### config.mk
export PLATFORM = asap7
export DESIGN_NAME = spectrum_bar_stage
export DESIGN_NICKNAME = d
export VERILOG_FILES = /design/src/rtl/fft_vis_pkg.sv /design/src/rtl/fft_mag_approx.sv /design/src/rtl/spectrum_bar_stage.sv
export SDC_FILE = /design/constraint.sdc
export NUM_CORES = 2
export LEC_CHECK = 0
export BUFFER_PORTS_ARGS = -buffer_cell BUFx2_ASAP7_75t_R
export CAP_MARGIN = 10
export CORE_ASPECT_RATIO = 1.4
export CORE_MARGIN = 1.2
export CORE_UTILIZATION = 56
export CORNER = BC
export DETAILED_ROUTE_END_ITERATION = 8
export PLACE_DENSITY_LB_ADDON = 0.2
export SLEW_MARGIN = 20
export SYNTH_ARGS = -nofsm -noshare
export SYNTH_HDL_FRONTEND = slang
export SYNTH_HIERARCHICAL = 1
export SYNTH_MINIMUM_KEEP_SIZE = 0
export SYNTH_SLANG_ARGS = --single-unit
### constraint.sdc
# times in ps, capacitances in fF
create_clock -name clk -period 1040 [get_ports clk]
set_clock_uncertainty 15 [all_clocks]
set_input_delay 104 -clock clk [delete_from_list [all_inputs] [get_ports clk]]
set_output_delay 104 -clock clk [all_outputs]
set_load 1 [all_outputs]
### src/rtl/fft_vis_pkg.sv
// Shared types and constants for the FFT visualizer back end.
package fft_vis_pkg;

    localparam int unsigned NBINS_DEF = 16;
    localparam int unsigned LVL_W     = 5;
    localparam int unsigned LVL_MAX   = 16;
    localparam int unsigned MAG_W     = 17;

    typedef struct packed {
        logic signed [15:0] re;
        logic signed [15:0] im;
    } cplx_t;

    typedef logic [LVL_W-1:0] level_t;

    typedef enum logic [1:0] {
        IDLE,
        CALC,
        PUBLISH
    } state_t;

endpackage

### src/rtl/fft_mag_approx.sv
// Combinational alpha-max/beta-min magnitude (max + min/2) and log2 bar level of one bin.
module fft_mag_approx
    import fft_vis_pkg::*;
(
    input  cplx_t            bin,
    output logic [MAG_W-1:0] mag_c,
    output level_t           level_c
);

    logic [MAG_W-1:0] abs_re;
    logic [MAG_W-1:0] abs_im;
    logic [MAG_W-1:0] mx;
    logic [MAG_W-1:0] mn;
    level_t           lvl_raw;

    // 17-bit abs so that -32768 maps to 32768
    always_comb begin
        abs_re = bin.re[15] ? (~{bin.re[15], bin.re} + MAG_W'(1)) : {1'b0, bin.re};
        abs_im = bin.im[15] ? (~{bin.im[15], bin.im} + MAG_W'(1)) : {1'b0, bin.im};
        mx     = (abs_re > abs_im) ? abs_re : abs_im;
        mn     = (abs_re > abs_im) ? abs_im : abs_re;
        mag_c  = mx + (mn >> 1);
    end

    // Level is the index of the highest set bit plus one, clamped to LVL_MAX
    always_comb begin
        lvl_raw = '0;
        for (int i = 0; i < int'(MAG_W); i++) begin
            if (mag_c[i]) begin
                lvl_raw = LVL_W'(i + 1);
            end
        end
        level_c = (lvl_raw > level_t'(LVL_MAX)) ? level_t'(LVL_MAX) : lvl_raw;
    end

endmodule

### src/rtl/spectrum_bar_stage.sv
// Captures one FFT frame, converts bins to bar levels one per cycle with peak-hold/decay,
// then publishes the complete set of bars in a single cycle.
module spectrum_bar_stage
    import fft_vis_pkg::*;
#(
    parameter int unsigned NBINS        = NBINS_DEF,
    parameter int unsigned DECAY_FRAMES = 4
) (
    input  logic                   clk,
    input  logic                   rst_n,
    input  logic                   f_valid,
    input  logic [NBINS*32-1:0]    f_bins,
    output logic [NBINS*LVL_W-1:0] bars,
    output logic                   bars_valid,
    output logic                   busy,
    output logic [7:0]             drop_cnt
);

    localparam int unsigned IDX_W  = (NBINS > 1) ? $clog2(NBINS) : 1;
    localparam int unsigned FCNT_W = (DECAY_FRAMES > 1) ? $clog2(DECAY_FRAMES) : 1;
    localparam int unsigned BAR_W  = NBINS * LVL_W;

    state_t            state_q, state_d;
    logic [IDX_W-1:0]  idx_q, idx_d;
    logic [FCNT_W-1:0] fcnt_q, fcnt_d;
    logic [7:0]        drop_q, drop_d;
    logic [BAR_W-1:0]  bars_q, bars_d;
    logic              bars_valid_q, bars_valid_d;
    logic              busy_q, busy_d;
    cplx_t             cap_q  [NBINS];
    cplx_t             cap_d  [NBINS];
    level_t            held_q [NBINS];
    level_t            held_d [NBINS];
    level_t            work_q [NBINS];
    level_t            work_d [NBINS];

    logic [MAG_W-1:0]  mag_c;
    level_t            level_c;
    level_t            lvl_c;
    level_t            held_cur_c;
    level_t            decayed_c;
    level_t            new_held_c;
    logic              tick_c;

    fft_mag_approx u_mag (
        .bin     (cap_q[idx_q]),
        .mag_c   (mag_c),
        .level_c (level_c)
    );

    // Peak-hold with decay on the frame where the frame counter wraps
    always_comb begin
        tick_c     = (fcnt_q == FCNT_W'(DECAY_FRAMES - 1));
        lvl_c      = (mag_c == '0) ? '0 : level_c;
        held_cur_c = held_q[idx_q];
        decayed_c  = (tick_c && (held_cur_c != '0)) ? (held_cur_c - level_t'(1)) : held_cur_c;
        new_held_c = (lvl_c > decayed_c) ? lvl_c : decayed_c;
    end

    always_comb begin
        state_d      = state_q;
        idx_d        = idx_q;
        fcnt_d       = fcnt_q;
        drop_d       = drop_q;
        bars_d       = bars_q;
        bars_valid_d = 1'b0;
        cap_d        = cap_q;
        held_d       = held_q;
        work_d       = work_q;

        unique case (state_q)
            IDLE: begin
                if (f_valid) begin
                    for (int i = 0; i < int'(NBINS); i++) begin
                        cap_d[i] = cplx_t'(f_bins[32*i +: 32]);
                    end
                    idx_d   = '0;
                    state_d = CALC;
                end
            end
            CALC: begin
                held_d[idx_q] = new_held_c;
                work_d[idx_q] = new_held_c;
                if (idx_q == IDX_W'(NBINS - 1)) begin
                    state_d = PUBLISH;
                end else begin
                    idx_d = idx_q + IDX_W'(1);
                end
            end
            PUBLISH: begin
                for (int i = 0; i < int'(NBINS); i++) begin
                    bars_d[LVL_W*i +: LVL_W] = work_q[i];
                end
                bars_valid_d = 1'b1;
                fcnt_d       = tick_c ? '0 : (fcnt_q + FCNT_W'(1));
                state_d      = IDLE;
            end
            default: state_d = IDLE;
        endcase

        // Frames arriving outside IDLE are lost; count them, saturating
        if (f_valid && (state_q != IDLE) && (drop_q != 8'hFF)) begin
            drop_d = drop_q + 8'd1;
        end

        busy_d = (state_d != IDLE);
    end

    always_ff @(posedge clk or negedge rst_n) begin
        if (!rst_n) begin
            state_q      <= IDLE;
            idx_q        <= '0;
            fcnt_q       <= '0;
            drop_q       <= '0;
            bars_q       <= '0;
            bars_valid_q <= 1'b0;
            busy_q       <= 1'b0;
            for (int i = 0; i < int'(NBINS); i++) begin
                cap_q[i]  <= '0;
                held_q[i] <= '0;
                work_q[i] <= '0;
            end
        end else begin
            state_q      <= state_d;
            idx_q        <= idx_d;
            fcnt_q       <= fcnt_d;
            drop_q       <= drop_d;
            bars_q       <= bars_d;
            bars_valid_q <= bars_valid_d;
            busy_q       <= busy_d;
            cap_q        <= cap_d;
            held_q       <= held_d;
            work_q       <= work_d;
        end
    end

    assign bars       = bars_q;
    assign bars_valid = bars_valid_q;
    assign busy       = busy_q;
    assign drop_cnt   = drop_q;

endmodule

### asap7_excerpts/config.mk
# Some lines of asap7/config.mk
# The design's config.mk overrides what is set with ?=.
export DONT_USE_CELLS          = *x1p*_ASAP7* *xp*_ASAP7*
export DONT_USE_CELLS          += SDF* ICG*
export MIN_ROUTING_LAYER       ?= M2
export MIN_CLK_ROUTING_LAYER   ?= M4
export MAX_ROUTING_LAYER       ?= M7
### asap7_excerpts/tech.lef
# Some lines of asap7/lef/asap7_tech_1x_201209.lef
LAYER M1
  TYPE ROUTING ;
  DIRECTION VERTICAL ;
  PITCH 0.036 ;
  WIDTH 0.018 ;
END M1
LAYER M2
  TYPE ROUTING ;
  DIRECTION HORIZONTAL ;
  WIDTH 0.018 ;
  PITCH 0.045 0.036 ;
END M2
LAYER M3
  TYPE ROUTING ;
  DIRECTION VERTICAL ;
  PITCH 0.036 ;
  WIDTH 0.018 ;
END M3
LAYER M4
  TYPE ROUTING ;
  DIRECTION HORIZONTAL ;
  PITCH 0.048 ;
  WIDTH 0.024 ;
END M4
LAYER M5
  TYPE ROUTING ;
  DIRECTION VERTICAL ;
  PITCH 0.048 ;
  WIDTH 0.024 ;
END M5
LAYER M6
  TYPE ROUTING ;
  DIRECTION HORIZONTAL ;
  PITCH 0.064 ;
  WIDTH 0.032 ;
END M6
LAYER M7
  TYPE ROUTING ;
  DIRECTION VERTICAL ;
  PITCH 0.064 ;
  WIDTH 0.032 ;
  TYPE ROUTING ;
  DIRECTION VERTICAL ;
END M7
# Some lines of asap7/lef/asap7sc7p5t_28_R_1x_220121a.lef
SITE asap7sc7p5t
  CLASS CORE ;
  SIZE 0.054 BY 0.270 ;
END asap7sc7p5t
### asap7_excerpts/setRC.tcl
# Some lines of asap7/setRC.tcl
# Resistance in kohm and capacitance in fF, per um of wire. Final timing uses extracted values instead.
set_layer_rc -layer M2 -resistance 4.62311E-02 -capacitance 1.84542E-01
set_layer_rc -layer M3 -resistance 3.63251E-02 -capacitance 1.53955E-01
set_layer_rc -layer M4 -resistance 2.03083E-02 -capacitance 1.89434E-01
set_layer_rc -layer M5 -resistance 1.93005E-02 -capacitance 1.71593E-01
set_layer_rc -layer M6 -resistance 1.18619E-02 -capacitance 1.76146E-01
set_layer_rc -layer M7 -resistance 1.25311E-02 -capacitance 1.47030E-01
set_wire_rc -signal -resistance 3.23151E-02 -capacitance 1.73323E-01
set_wire_rc -clock -resistance 5.13971E-02 -capacitance 1.44549E-01
### asap7_excerpts/cells.lib
/* Excerpt of the cell library that the flow read, with its values unchanged. It holds, for a
   selection of cell families, the type with the most instances after synthesis. It also covers part
   of the worst setup path after layout. Delay tables are given for some arcs of that path. Further
   tables are examples, with their first few index points only. Units and nominal conditions, the
   same in each file, are given once. Other cells, attributes and tables are omitted. */
/* asap7/lib/NLDM/asap7sc7p5t_AO_RVT_FF_nldm_211120.lib.gz */
library (asap7sc7p5t_AO_RVT_FF_nldm_211120) {
  delay_model : table_lookup;
  capacitive_load_unit (1,ff);
  leakage_power_unit : "1pW";
  time_unit : "1ps";
  voltage_unit : "1V";
  input_threshold_pct_fall : 50;
  input_threshold_pct_rise : 50;
  nom_temperature : 0;
  nom_voltage : 0.77;
  output_threshold_pct_fall : 50;
  output_threshold_pct_rise : 50;
  slew_lower_threshold_pct_fall : 10;
  slew_lower_threshold_pct_rise : 10;
  slew_upper_threshold_pct_fall : 90;
  slew_upper_threshold_pct_rise : 90;
  operating_conditions (PVT_0P77V_0C) {
    process : 1;
    temperature : 0;
    voltage : 0.77;
  }
  lu_table_template (delay_template_7x7_x1) {
    variable_1 : input_net_transition;
    variable_2 : total_output_net_capacitance;
  }
  power_lut_template (power_template_7x7_x1) {
    variable_1 : input_transition_time;
    variable_2 : total_output_net_capacitance;
  }
  cell (AO21x1_ASAP7_75t_R) {
    area : 0.08748;
    leakage_power () {
      value : 82.0151;
    }
    pin (Y) {
      direction : output;
      function : "(A1 * A2) + (B)";
      internal_power () {
        related_pin : "B";
        when : "(!A1 * !A2)";
        rise_power (power_template_7x7_x1) {
          index_1 ("5, 10, 20");
          index_2 ("0.72, 1.44, 2.88");
          values ( \
            "0.124563, 0.130423, 0.135505", \
            "0.118582, 0.123404, 0.128664", \
            "0.11508, 0.119451, 0.125006" \
          );
        }
      }
    }
    pin (A1) {
      direction : input;
      capacitance : 0.620008;
    }
    pin (A2) {
      direction : input;
      capacitance : 0.634173;
    }
    pin (B) {
      direction : input;
      capacitance : 0.634463;
    }
  }
  cell (AOI21x1_ASAP7_75t_R) {
    area : 0.11664;
    pin (Y) {
      direction : output;
      function : "(!A1 * !B) + (!A2 * !B)";
      timing () {
        related_pin : "A2";
        timing_sense : negative_unate;
        timing_type : combinational;
        cell_rise (delay_template_7x7_x1) {
          index_1 ("5, 10, 20, 40, 80, 160, 320");
          index_2 ("0.36, 0.72, 1.44, 2.88, 5.76, 11.52, 23.04");
          values ( \
            "6.61904, 7.57595, 9.43794, 13.1391, 20.4504, 35.0378, 64.2007", \
            "7.76555, 8.77546, 10.6628, 14.3608, 21.6687, 36.3202, 65.4578", \
            "9.39493, 10.5845, 12.7651, 16.7629, 24.143, 38.7732, 67.8957", \
            "11.7534, 13.1869, 15.8286, 20.4805, 28.7235, 43.594, 72.5818", \
            "15.2158, 17.0023, 20.3459, 26.1667, 36.0269, 52.7429, 82.5106", \
            "20.6427, 22.9044, 27.1395, 34.3163, 46.5634, 66.3428, 100.886", \
            "29.273, 32.1719, 37.6842, 47.0505, 62.379, 87.3435, 128.041" \
          );
        }
      }
    }
    pin (A1) {
      direction : input;
      capacitance : 1.23979;
    }
    pin (A2) {
      direction : input;
      capacitance : 1.08977;
    }
    pin (B) {
      direction : input;
      capacitance : 1.24162;
    }
  }
}
/* asap7/lib/NLDM/asap7sc7p5t_INVBUF_RVT_FF_nldm_220122.lib.gz */
library (asap7sc7p5t_INVBUF_RVT_FF_nldm_211120) {
  cell (INVx1_ASAP7_75t_R) {
    area : 0.04374;
    leakage_power () {
      value : 32.6162;
    }
    pin (Y) {
      direction : output;
      function : "!A";
    }
    pin (A) {
      direction : input;
      capacitance : 0.683716;
    }
  }
}
/* asap7/lib/NLDM/asap7sc7p5t_SIMPLE_RVT_FF_nldm_211120.lib.gz */
library (asap7sc7p5t_SIMPLE_RVT_FF_nldm_250407) {
  lu_table_template (delay_template_7x7) {
    variable_1 : input_net_transition;
    variable_2 : total_output_net_capacitance;
  }
  cell (AND4x2_ASAP7_75t_R) {
    area : 0.11664;
    pin (Y) {
      direction : output;
      function : "(A * B * C * D)";
      timing () {
        related_pin : "A";
        timing_sense : positive_unate;
        timing_type : combinational;
        cell_rise (delay_template_7x7) {
          index_1 ("5, 10, 20, 40, 80, 160, 320");
          index_2 ("1.44, 2.88, 5.76, 11.52, 23.04, 46.08, 92.16");
          values ( \
            "23.8422, 27.1183, 32.4436, 41.4227, 57.486, 88.2145, 149.085", \
            "25.0184, 28.2908, 33.6164, 42.599, 58.665, 89.3973, 150.262", \
            "27.6553, 30.9214, 36.2378, 45.2048, 61.2894, 92.0315, 152.904", \
            "32.4996, 35.8135, 41.1713, 50.1566, 66.2483, 97.0005, 157.877", \
            "39.3412, 42.6134, 47.9713, 57.1183, 73.4281, 104.274, 165.149", \
            "49.1133, 52.5121, 57.9154, 66.9776, 83.1702, 114.221, 175.365", \
            "62.9647, 66.6798, 72.4223, 81.64, 97.8888, 128.802, 189.971" \
          );
        }
      }
    }
    pin (A) {
      direction : input;
      capacitance : 0.656848;
    }
    pin (B) {
      direction : input;
      capacitance : 0.613642;
    }
    pin (C) {
      direction : input;
      capacitance : 0.611367;
    }
    pin (D) {
      direction : input;
      capacitance : 0.629098;
    }
  }
  cell (OR3x1_ASAP7_75t_R) {
    area : 0.08748;
    pin (Y) {
      direction : output;
      function : "(A) + (B) + (C)";
      timing () {
        related_pin : "C";
        timing_sense : positive_unate;
        timing_type : combinational;
        cell_fall (delay_template_7x7) {
          index_1 ("5, 10, 20, 40, 80, 160, 320");
          index_2 ("0.72, 1.44, 2.88, 5.76, 11.52, 23.04, 46.08");
          values ( \
            "19.7481, 22.3152, 26.5745, 33.9556, 47.627, 74.3527, 127.546", \
            "20.6325, 23.1986, 27.4568, 34.8433, 48.5186, 75.2448, 128.466", \
            "22.3352, 24.8895, 29.1497, 36.5426, 50.231, 76.9363, 130.167", \
            "24.8863, 27.5249, 31.9081, 39.4055, 53.1461, 79.8719, 133.097", \
            "28.8688, 31.6153, 36.1276, 43.787, 57.6517, 84.5071, 137.781", \
            "35.5537, 38.5003, 43.2339, 51.0964, 65.1403, 92.0723, 145.468", \
            "46.9844, 50.262, 55.4162, 63.687, 78.1133, 105.19, 158.615" \
          );
        }
      }
    }
    pin (A) {
      direction : input;
      capacitance : 0.653695;
    }
    pin (B) {
      direction : input;
      capacitance : 0.613187;
    }
    pin (C) {
      direction : input;
      capacitance : 0.646268;
    }
  }
}
/* asap7/lib/NLDM/asap7sc7p5t_SEQ_RVT_FF_nldm_220123.lib */
library (asap7sc7p5t_SEQ_RVT_FF_nldm_220123) {
  power_lut_template (passive_power_template_7x1) {
    variable_1 : input_transition_time;
  }
  cell (DFFASRHQNx1_ASAP7_75t_R) {
    area : 0.37908;
    leakage_power () {
      value : 190.671;
    }
    pin (QN) {
      direction : output;
      function : "IQN";
    }
    pin (CLK) {
      direction : input;
      capacitance : 0.503152;
      internal_power () {
        when : "(!D * !RESETN * !SETN * !QN)";
        rise_power (passive_power_template_7x1) {
          index_1 ("5, 10, 20");
          values ( \
            "0.3345, 0.32966, 0.324972" \
          );
        }
      }
    }
    pin (D) {
      direction : input;
      capacitance : 0.623429;
    }
    pin (RESETN) {
      direction : input;
      capacitance : 0.802909;
    }
    pin (SETN) {
      direction : input;
      capacitance : 1.16446;
    }
    ff (IQN,IQNN) {
      clear : "!SETN";
      clocked_on : "CLK";
      next_state : "!D";
      preset : "!RESETN";
    }
  }
}
== Use of the excerpt's cells after synthesis ==
{| class="wikitable"
|+ Cells by type
! library cell !! number !! total area (um^2)
|-
| AO21x1 || 707 || 61.848
|-
| DFFASRHQNx1 || 690 || 261.565
|-
| INVx1 || 417 || 18.240
|-
| OR3x1 || 159 || 13.909
|-
| AOI21x1 || 18 || 2.100
|-
| AND4x2 || 2 || 0.233
|-
| types not in the excerpt (47) || 2205 || 224.401
|-
| all cells || 4198 || 582.296
|}

== Slew, load and delay along the final worst setup path ==
With extracted wires. A load is pins plus wire; the timer also models wire resistance, so a delay can differ from the table's value at that load.

* Path kind: register to register
* Clock arrival at the launching flip-flop: 74.1 ps

{| class="wikitable"
|+ Arcs
! library cell !! arc !! edge in and out !! wire delay to the input (ps) !! input slew (ps) !! fanout !! output load (fF) !! cell delay (ps)
|-
| DFFASRHQNx1 || CLK->QN || rise->fall || 0.0 || 17.8 || 2 || 4.88 || 56.9
|-
| BUFx24 || A->Y || fall->fall || 0.4 || 38.6 || 154 || 121.23 || 38.0
|-
| OA211x2 || B->Y || fall->fall || 50.8 || 160.9 || 1 || 0.73 || 63.7
|-
| OR3x1 || C->Y || fall->fall || 0.1 || 13.9 || 1 || 1.80 || 24.8
|-
| AND3x1 || C->Y || fall->fall || 0.3 || 18.0 || 1 || 1.37 || 17.1
|-
| AO21x1 || B->Y || fall->fall || 0.2 || 9.7 || 6 || 5.09 || 27.2
|-
| OR4x1 || A->Y || fall->fall || 0.2 || 30.3 || 13 || 12.00 || 56.1
|-
| OR4x1 || B->Y || fall->fall || 5.2 || 71.6 || 2 || 2.05 || 40.5
|-
| NAND3x1 || C->Y || fall->rise || 0.1 || 18.3 || 5 || 4.53 || 25.8
|-
| AO21x1 || A1->Y || rise->rise || 0.2 || 49.0 || 1 || 0.79 || 17.5
|-
| AND4x2 || A->Y || rise->rise || 0.1 || 8.8 || 6 || 6.59 || 34.2
|-
| OAI21x1 || B->Y || rise->fall || 0.8 || 28.7 || 9 || 6.14 || 24.0
|-
| (+8 left out) || - || - || - || - || - || - || -
|-
| OA21x2 || A1->Y || rise->rise || 0.3 || 14.3 || 4 || 4.13 || 22.8
|-
| MAJx2 || C->Y || rise->rise || 0.5 || 17.0 || 1 || 1.29 || 19.3
|-
| AOI21x1 || A1->Y || rise->fall || 0.1 || 9.3 || 5 || 3.68 || 13.4
|-
| INVx1 || A->Y || fall->rise || 0.5 || 21.8 || 4 || 3.59 || 18.4
|-
| OR5x1 || C->Y || rise->rise || 0.2 || 26.1 || 6 || 6.46 || 35.2
|-
| NAND2x1 || B->Y || rise->fall || 0.6 || 43.0 || 5 || 4.17 || 21.1
|-
| OA211x2 || B->Y || fall->fall || 0.3 || 30.2 || 1 || 0.70 || 32.3
|-
| OR4x1 || A->Y || fall->fall || 0.0 || 9.2 || 2 || 2.04 || 27.3
|-
| AO221x2 || C->Y || fall->fall || 0.3 || 17.2 || 4 || 4.34 || 33.5
|-
| AOI21x1 || A2->Y || fall->rise || 0.5 || 18.6 || 7 || 9.79 || 32.7
|-
| BUFx6f || A->Y || rise->rise || 1.1 || 65.6 || 10 || 13.99 || 24.4
|-
| OA31x2 || A1->Y || rise->rise || 8.6 || 33.4 || 1 || 0.74 || 27.7
|}

* Arrival time: 1085.8 ps
* Required time: 1083.3 ps
* Setup slack: -2.5 ps

==> results.sh <==
export IMPL_cts_hold_buffers_added=0
export IMPL_endpoint_kind="flip-flop"
export IMPL_syn_inst=4198
export IMPL_gr_total_overflow=0
export IMPL_layout_setup_ws_ps=-2.45
export IMPL_place_gp_congestion=0.607
export IMPL_setup_violations=4
export IMPL_start_kind="flip-flop"
export IMPL_seq_area_frac_synth_pct=44.9
export IMPL_h_tree_depth=2
export IMPL_ys_ff_latch=690
export IMPL_clock_latency_ps=76
export IMPL_antenna_left=0
export IMPL_critPathMaxFanout=154
export IMPL_dp_cells=5604
export IMPL_grt_pass1_vias=38200
export IMPL_yosysWarnings=33
export IMPL_rsz0062_at_grt="false"
export IMPL_cts_buffer_depth=3
export IMPL_avgSynthCellArea_um2=0.139
export IMPL_num_fill_cells=5553
export IMPL_worstSetupPathType="reg2reg"
export IMPL_max_stage_delay_ps=64
export IMPL_cts_buffers=35
export IMPL_grt_total_usage_pct=14.7
export IMPL_ys_types=53
export IMPL_clock_fmax_mhz=959
export IMPL_viasPerCell=7.64
export IMPL_fin_cells=5672
export IMPL_ios=605
export IMPL_max_slew_worst_pin_slew_ps=287
export IMPL_post_route_period_util_pct=100
export IMPL_cp_common_cell="OA211x2"
export IMPL_antennaDiodeCount=0
export IMPL_place_hpwl_um=11500
export IMPL_nets=5817
export IMPL_clk_pin_slew_ps=18
export IMPL_drt_initial_drc_count=1268
export IMPL_syn_area_um2=582
export IMPL_port_buffers=604
export IMPL_syn_to_final_growth_pct=14.7
export IMPL_cp_required_ps=1083
export IMPL_post_route_min_period_ps=1042
export IMPL_layout_drive_gt1_share_pct=33.2
export IMPL_ys_flop_type="DFFASRHQNx1"
export IMPL_grt_max_degree=159
export IMPL_vias=43300
export IMPL_status="finished with violations"
export IMPL_die_h_um=40.6
export IMPL_finalMaxSlewViolations=0
export IMPL_grt_pass1_wl_um=22500
export IMPL_cts_tree="built"
export IMPL_hold_violations=0
export IMPL_drcViolationCount=0
export IMPL_drt_pass1_iter_count=4
export IMPL_layout_commonest_cell="AO21x1"
export IMPL_die_w_um=29.7
export IMPL_drt_total_wl_um=15300
export IMPL_rows=140
export IMPL_violations="setup timing"
export IMPL_die_area_um2=1200
export IMPL_start_util_pct=56.7
export IMPL_maxCapViolCount=0
export IMPL_clock_sinks=690
export IMPL_crit_slowest_cell="OA211x2"
export IMPL_hold_path_class="in2async"
export IMPL_cts_root_buf="BUFx8"
export IMPL_route_detailed_wl_per_inst_um=2.70
export IMPL_critPathArrivalTime_ps=1086
export IMPL_async_flop_share_pct=100
export IMPL_slew_headroom_pct=10.4
export IMPL_mostFrequentLayoutCells="AO21x1 (707), DFFASRHQNx1 (690), TIEHIx1 (690), BUFx2 (606), INVx1 (415)"
export IMPL_core_um2=1030
==> repair_timing <==
item	CTS	global route
setup buffers	0	6
resized for setup	0	6
endpoints found under the hold margin	0	0
setup endpoints to repair	0	64
==> synth_stat cells (2+ instances only) <==
| cell | n | area share, % |
|---|---|---|
| XNOR2x1 | 3 | 0.090 |
| INVx1 | 417 | 3.1 |
| AND3x1 | 65 | 0.98 |
| OR2x2 | 28 | 0.42 |
| AO21x2 | 3 | 0.053 |
| AO22x1 | 6 | 0.14 |
| BUFx2 | 283 | 3.5 |
| DFFASRHQNx1 | 690 | 45 |
| OA33x2 | 7 | 0.18 |
| AND2x2 | 326 | 4.9 |
| AOI22x1 | 4 | 0.10 |
| AO221x1 | 4 | 0.10 |
| OA21x2 | 174 | 3.0 |
| OAI21x1 | 17 | 0.34 |
| AO32x1 | 8 | 0.16 |
| NAND2x1 | 372 | 5.6 |
| NAND3x1 | 9 | 0.25 |
| AOI21x1 | 18 | 0.36 |
| XNOR2x2 | 59 | 1.6 |
| BUFx4f | 2 | 0.040 |
| AO21x1 | 707 | 11 |
| AOI211x1 | 5 | 0.15 |
| MAJx2 | 7 | 0.16 |
| INVx2 | 2 | 0.020 |
| BUFx6f | 9 | 0.23 |
| NOR3x1 | 6 | 0.17 |
| OA22x2 | 4 | 0.10 |
| BUFx12f | 3 | 0.14 |
| AOI221x1 | 5 | 0.18 |
| AND4x1 | 15 | 0.26 |
| AO31x2 | 40 | 1.6 |
| NOR2x1 | 324 | 4.9 |
| OR4x1 | 29 | 0.51 |
| BUFx3 | 16 | 0.24 |
| XOR2x2 | 14 | 0.39 |
| OA31x2 | 44 | 1.7 |
| AND4x2 | 2 | 0.040 |
| AND5x1 | 2 | 0.040 |
| AO211x2 | 4 | 0.16 |
| OR3x1 | 159 | 2.4 |
| OR5x1 | 8 | 0.16 |
| AND3x2 | 2 | 0.035 |
| OA211x2 | 286 | 5.7 |
==> state kept, by name (all words and copies together), names as in the netlist <==
| signal | count |
|---|---|
| drop_cnt | 8 |
| bars | 80 |
| busy | 1 |
| state_q | 2 |
| fcnt_q | 2 |
| bars_valid | 1 |
| idx_q | 4 |
| cap_q | 512 |
| held_q | 80 |
==> per-layer routing <==
metal	track usage, %	up-vias	wire length, um
M4	5.38	407	2370
M2	33.4	23800	4810
M6	0	6	4
M5	3.41	10	583
M3	30.1	3557	7540
M1	-	15600	-
M7	0	-	0
==> cells by family after synthesis <==
| family | after synthesis | share of synthesized area, % |
|---|---|---|
| simple gates | 1351 | 20.7 |
| fa+ha+maj | 8 | 0.193 |
| flops | 690 | 44.9 |
| other cells | 2 | 0.0150 |
| buf+inv | 732 | 7.34 |
| compound gates | 1339 | 24.7 |
| xor+xnor | 76 | 2.10 |
==> layout make-up <==
| class | instances | area, um^2 | area share [%] |
|---|---|---|---|
| multi-input combinational | 2774 | 278 | 41.7 |
| sequential | 690 | 262 | 39.2 |
| timing repair buffer | 690 | 55.4 | 8.30 |
| tie | 691 | 30.2 | 4.52 |
| inverter | 419 | 18.4 | 2.75 |
| clock buffer | 48 | 12.8 | 1.91 |
| tap | 351 | 10.2 | 1.53 |
| clock inverter | 9 | 1.14 | 0.170 |
==> worst max-delay path, delay by kind of cell (launching register included) <==
kind                       cells  cell delay (ps)
and+or+nand+nor               10              308
adders and majority gates      2               37
DFF                            1               57
buffers and inverters          4               98
AOI/OAI and AO/OA             15              436
==> stage by stage <==
step | setup slack (ps) | hold WS, ps | TNS [ps] | utilization, % | area, um^2
after floorplan | 70.0 | 22.5 | 0 | - | 612
after global placement | 12.6 | 24.4 | 0 | 63.4 | 651
after detailed placement | 4.19 | 24.7 | 0 | 63.5 | 651
after CTS | 0.981 | 18.6 | 0 | 64.8 | 665
after global routing | 3.79 | 14.8 | 0 | 65.1 | 668
final | -2.45 | 17.6 | -7.00 | 65.1 | 668
==> worst paths after layout <==
| check | from | to | slack (ps) | depth (start not counted) |
|---|---|---|---|---|
| setup / recovery | idx_q[1] | held_q[46] | -2 | 31 |
| hold / removal | rst_n | cap_q[354] | 18 | 1 |
| setup reg to reg | idx_q[1] | held_q[46] | -2 | 31 |
| hold reg to reg | drop_cnt[7] | drop_cnt[7] | 26 | 1 |
| max in group asynchronous | rst_n | cap_q[195] | 752 | 4 |
| min in group clk | f_bins[398] | cap_q[110] | 25 | 2 |
Power is left out: the tool's default activity adds up to more than one toggle a clock period on the data nets, which glitch-free logic cannot reach.
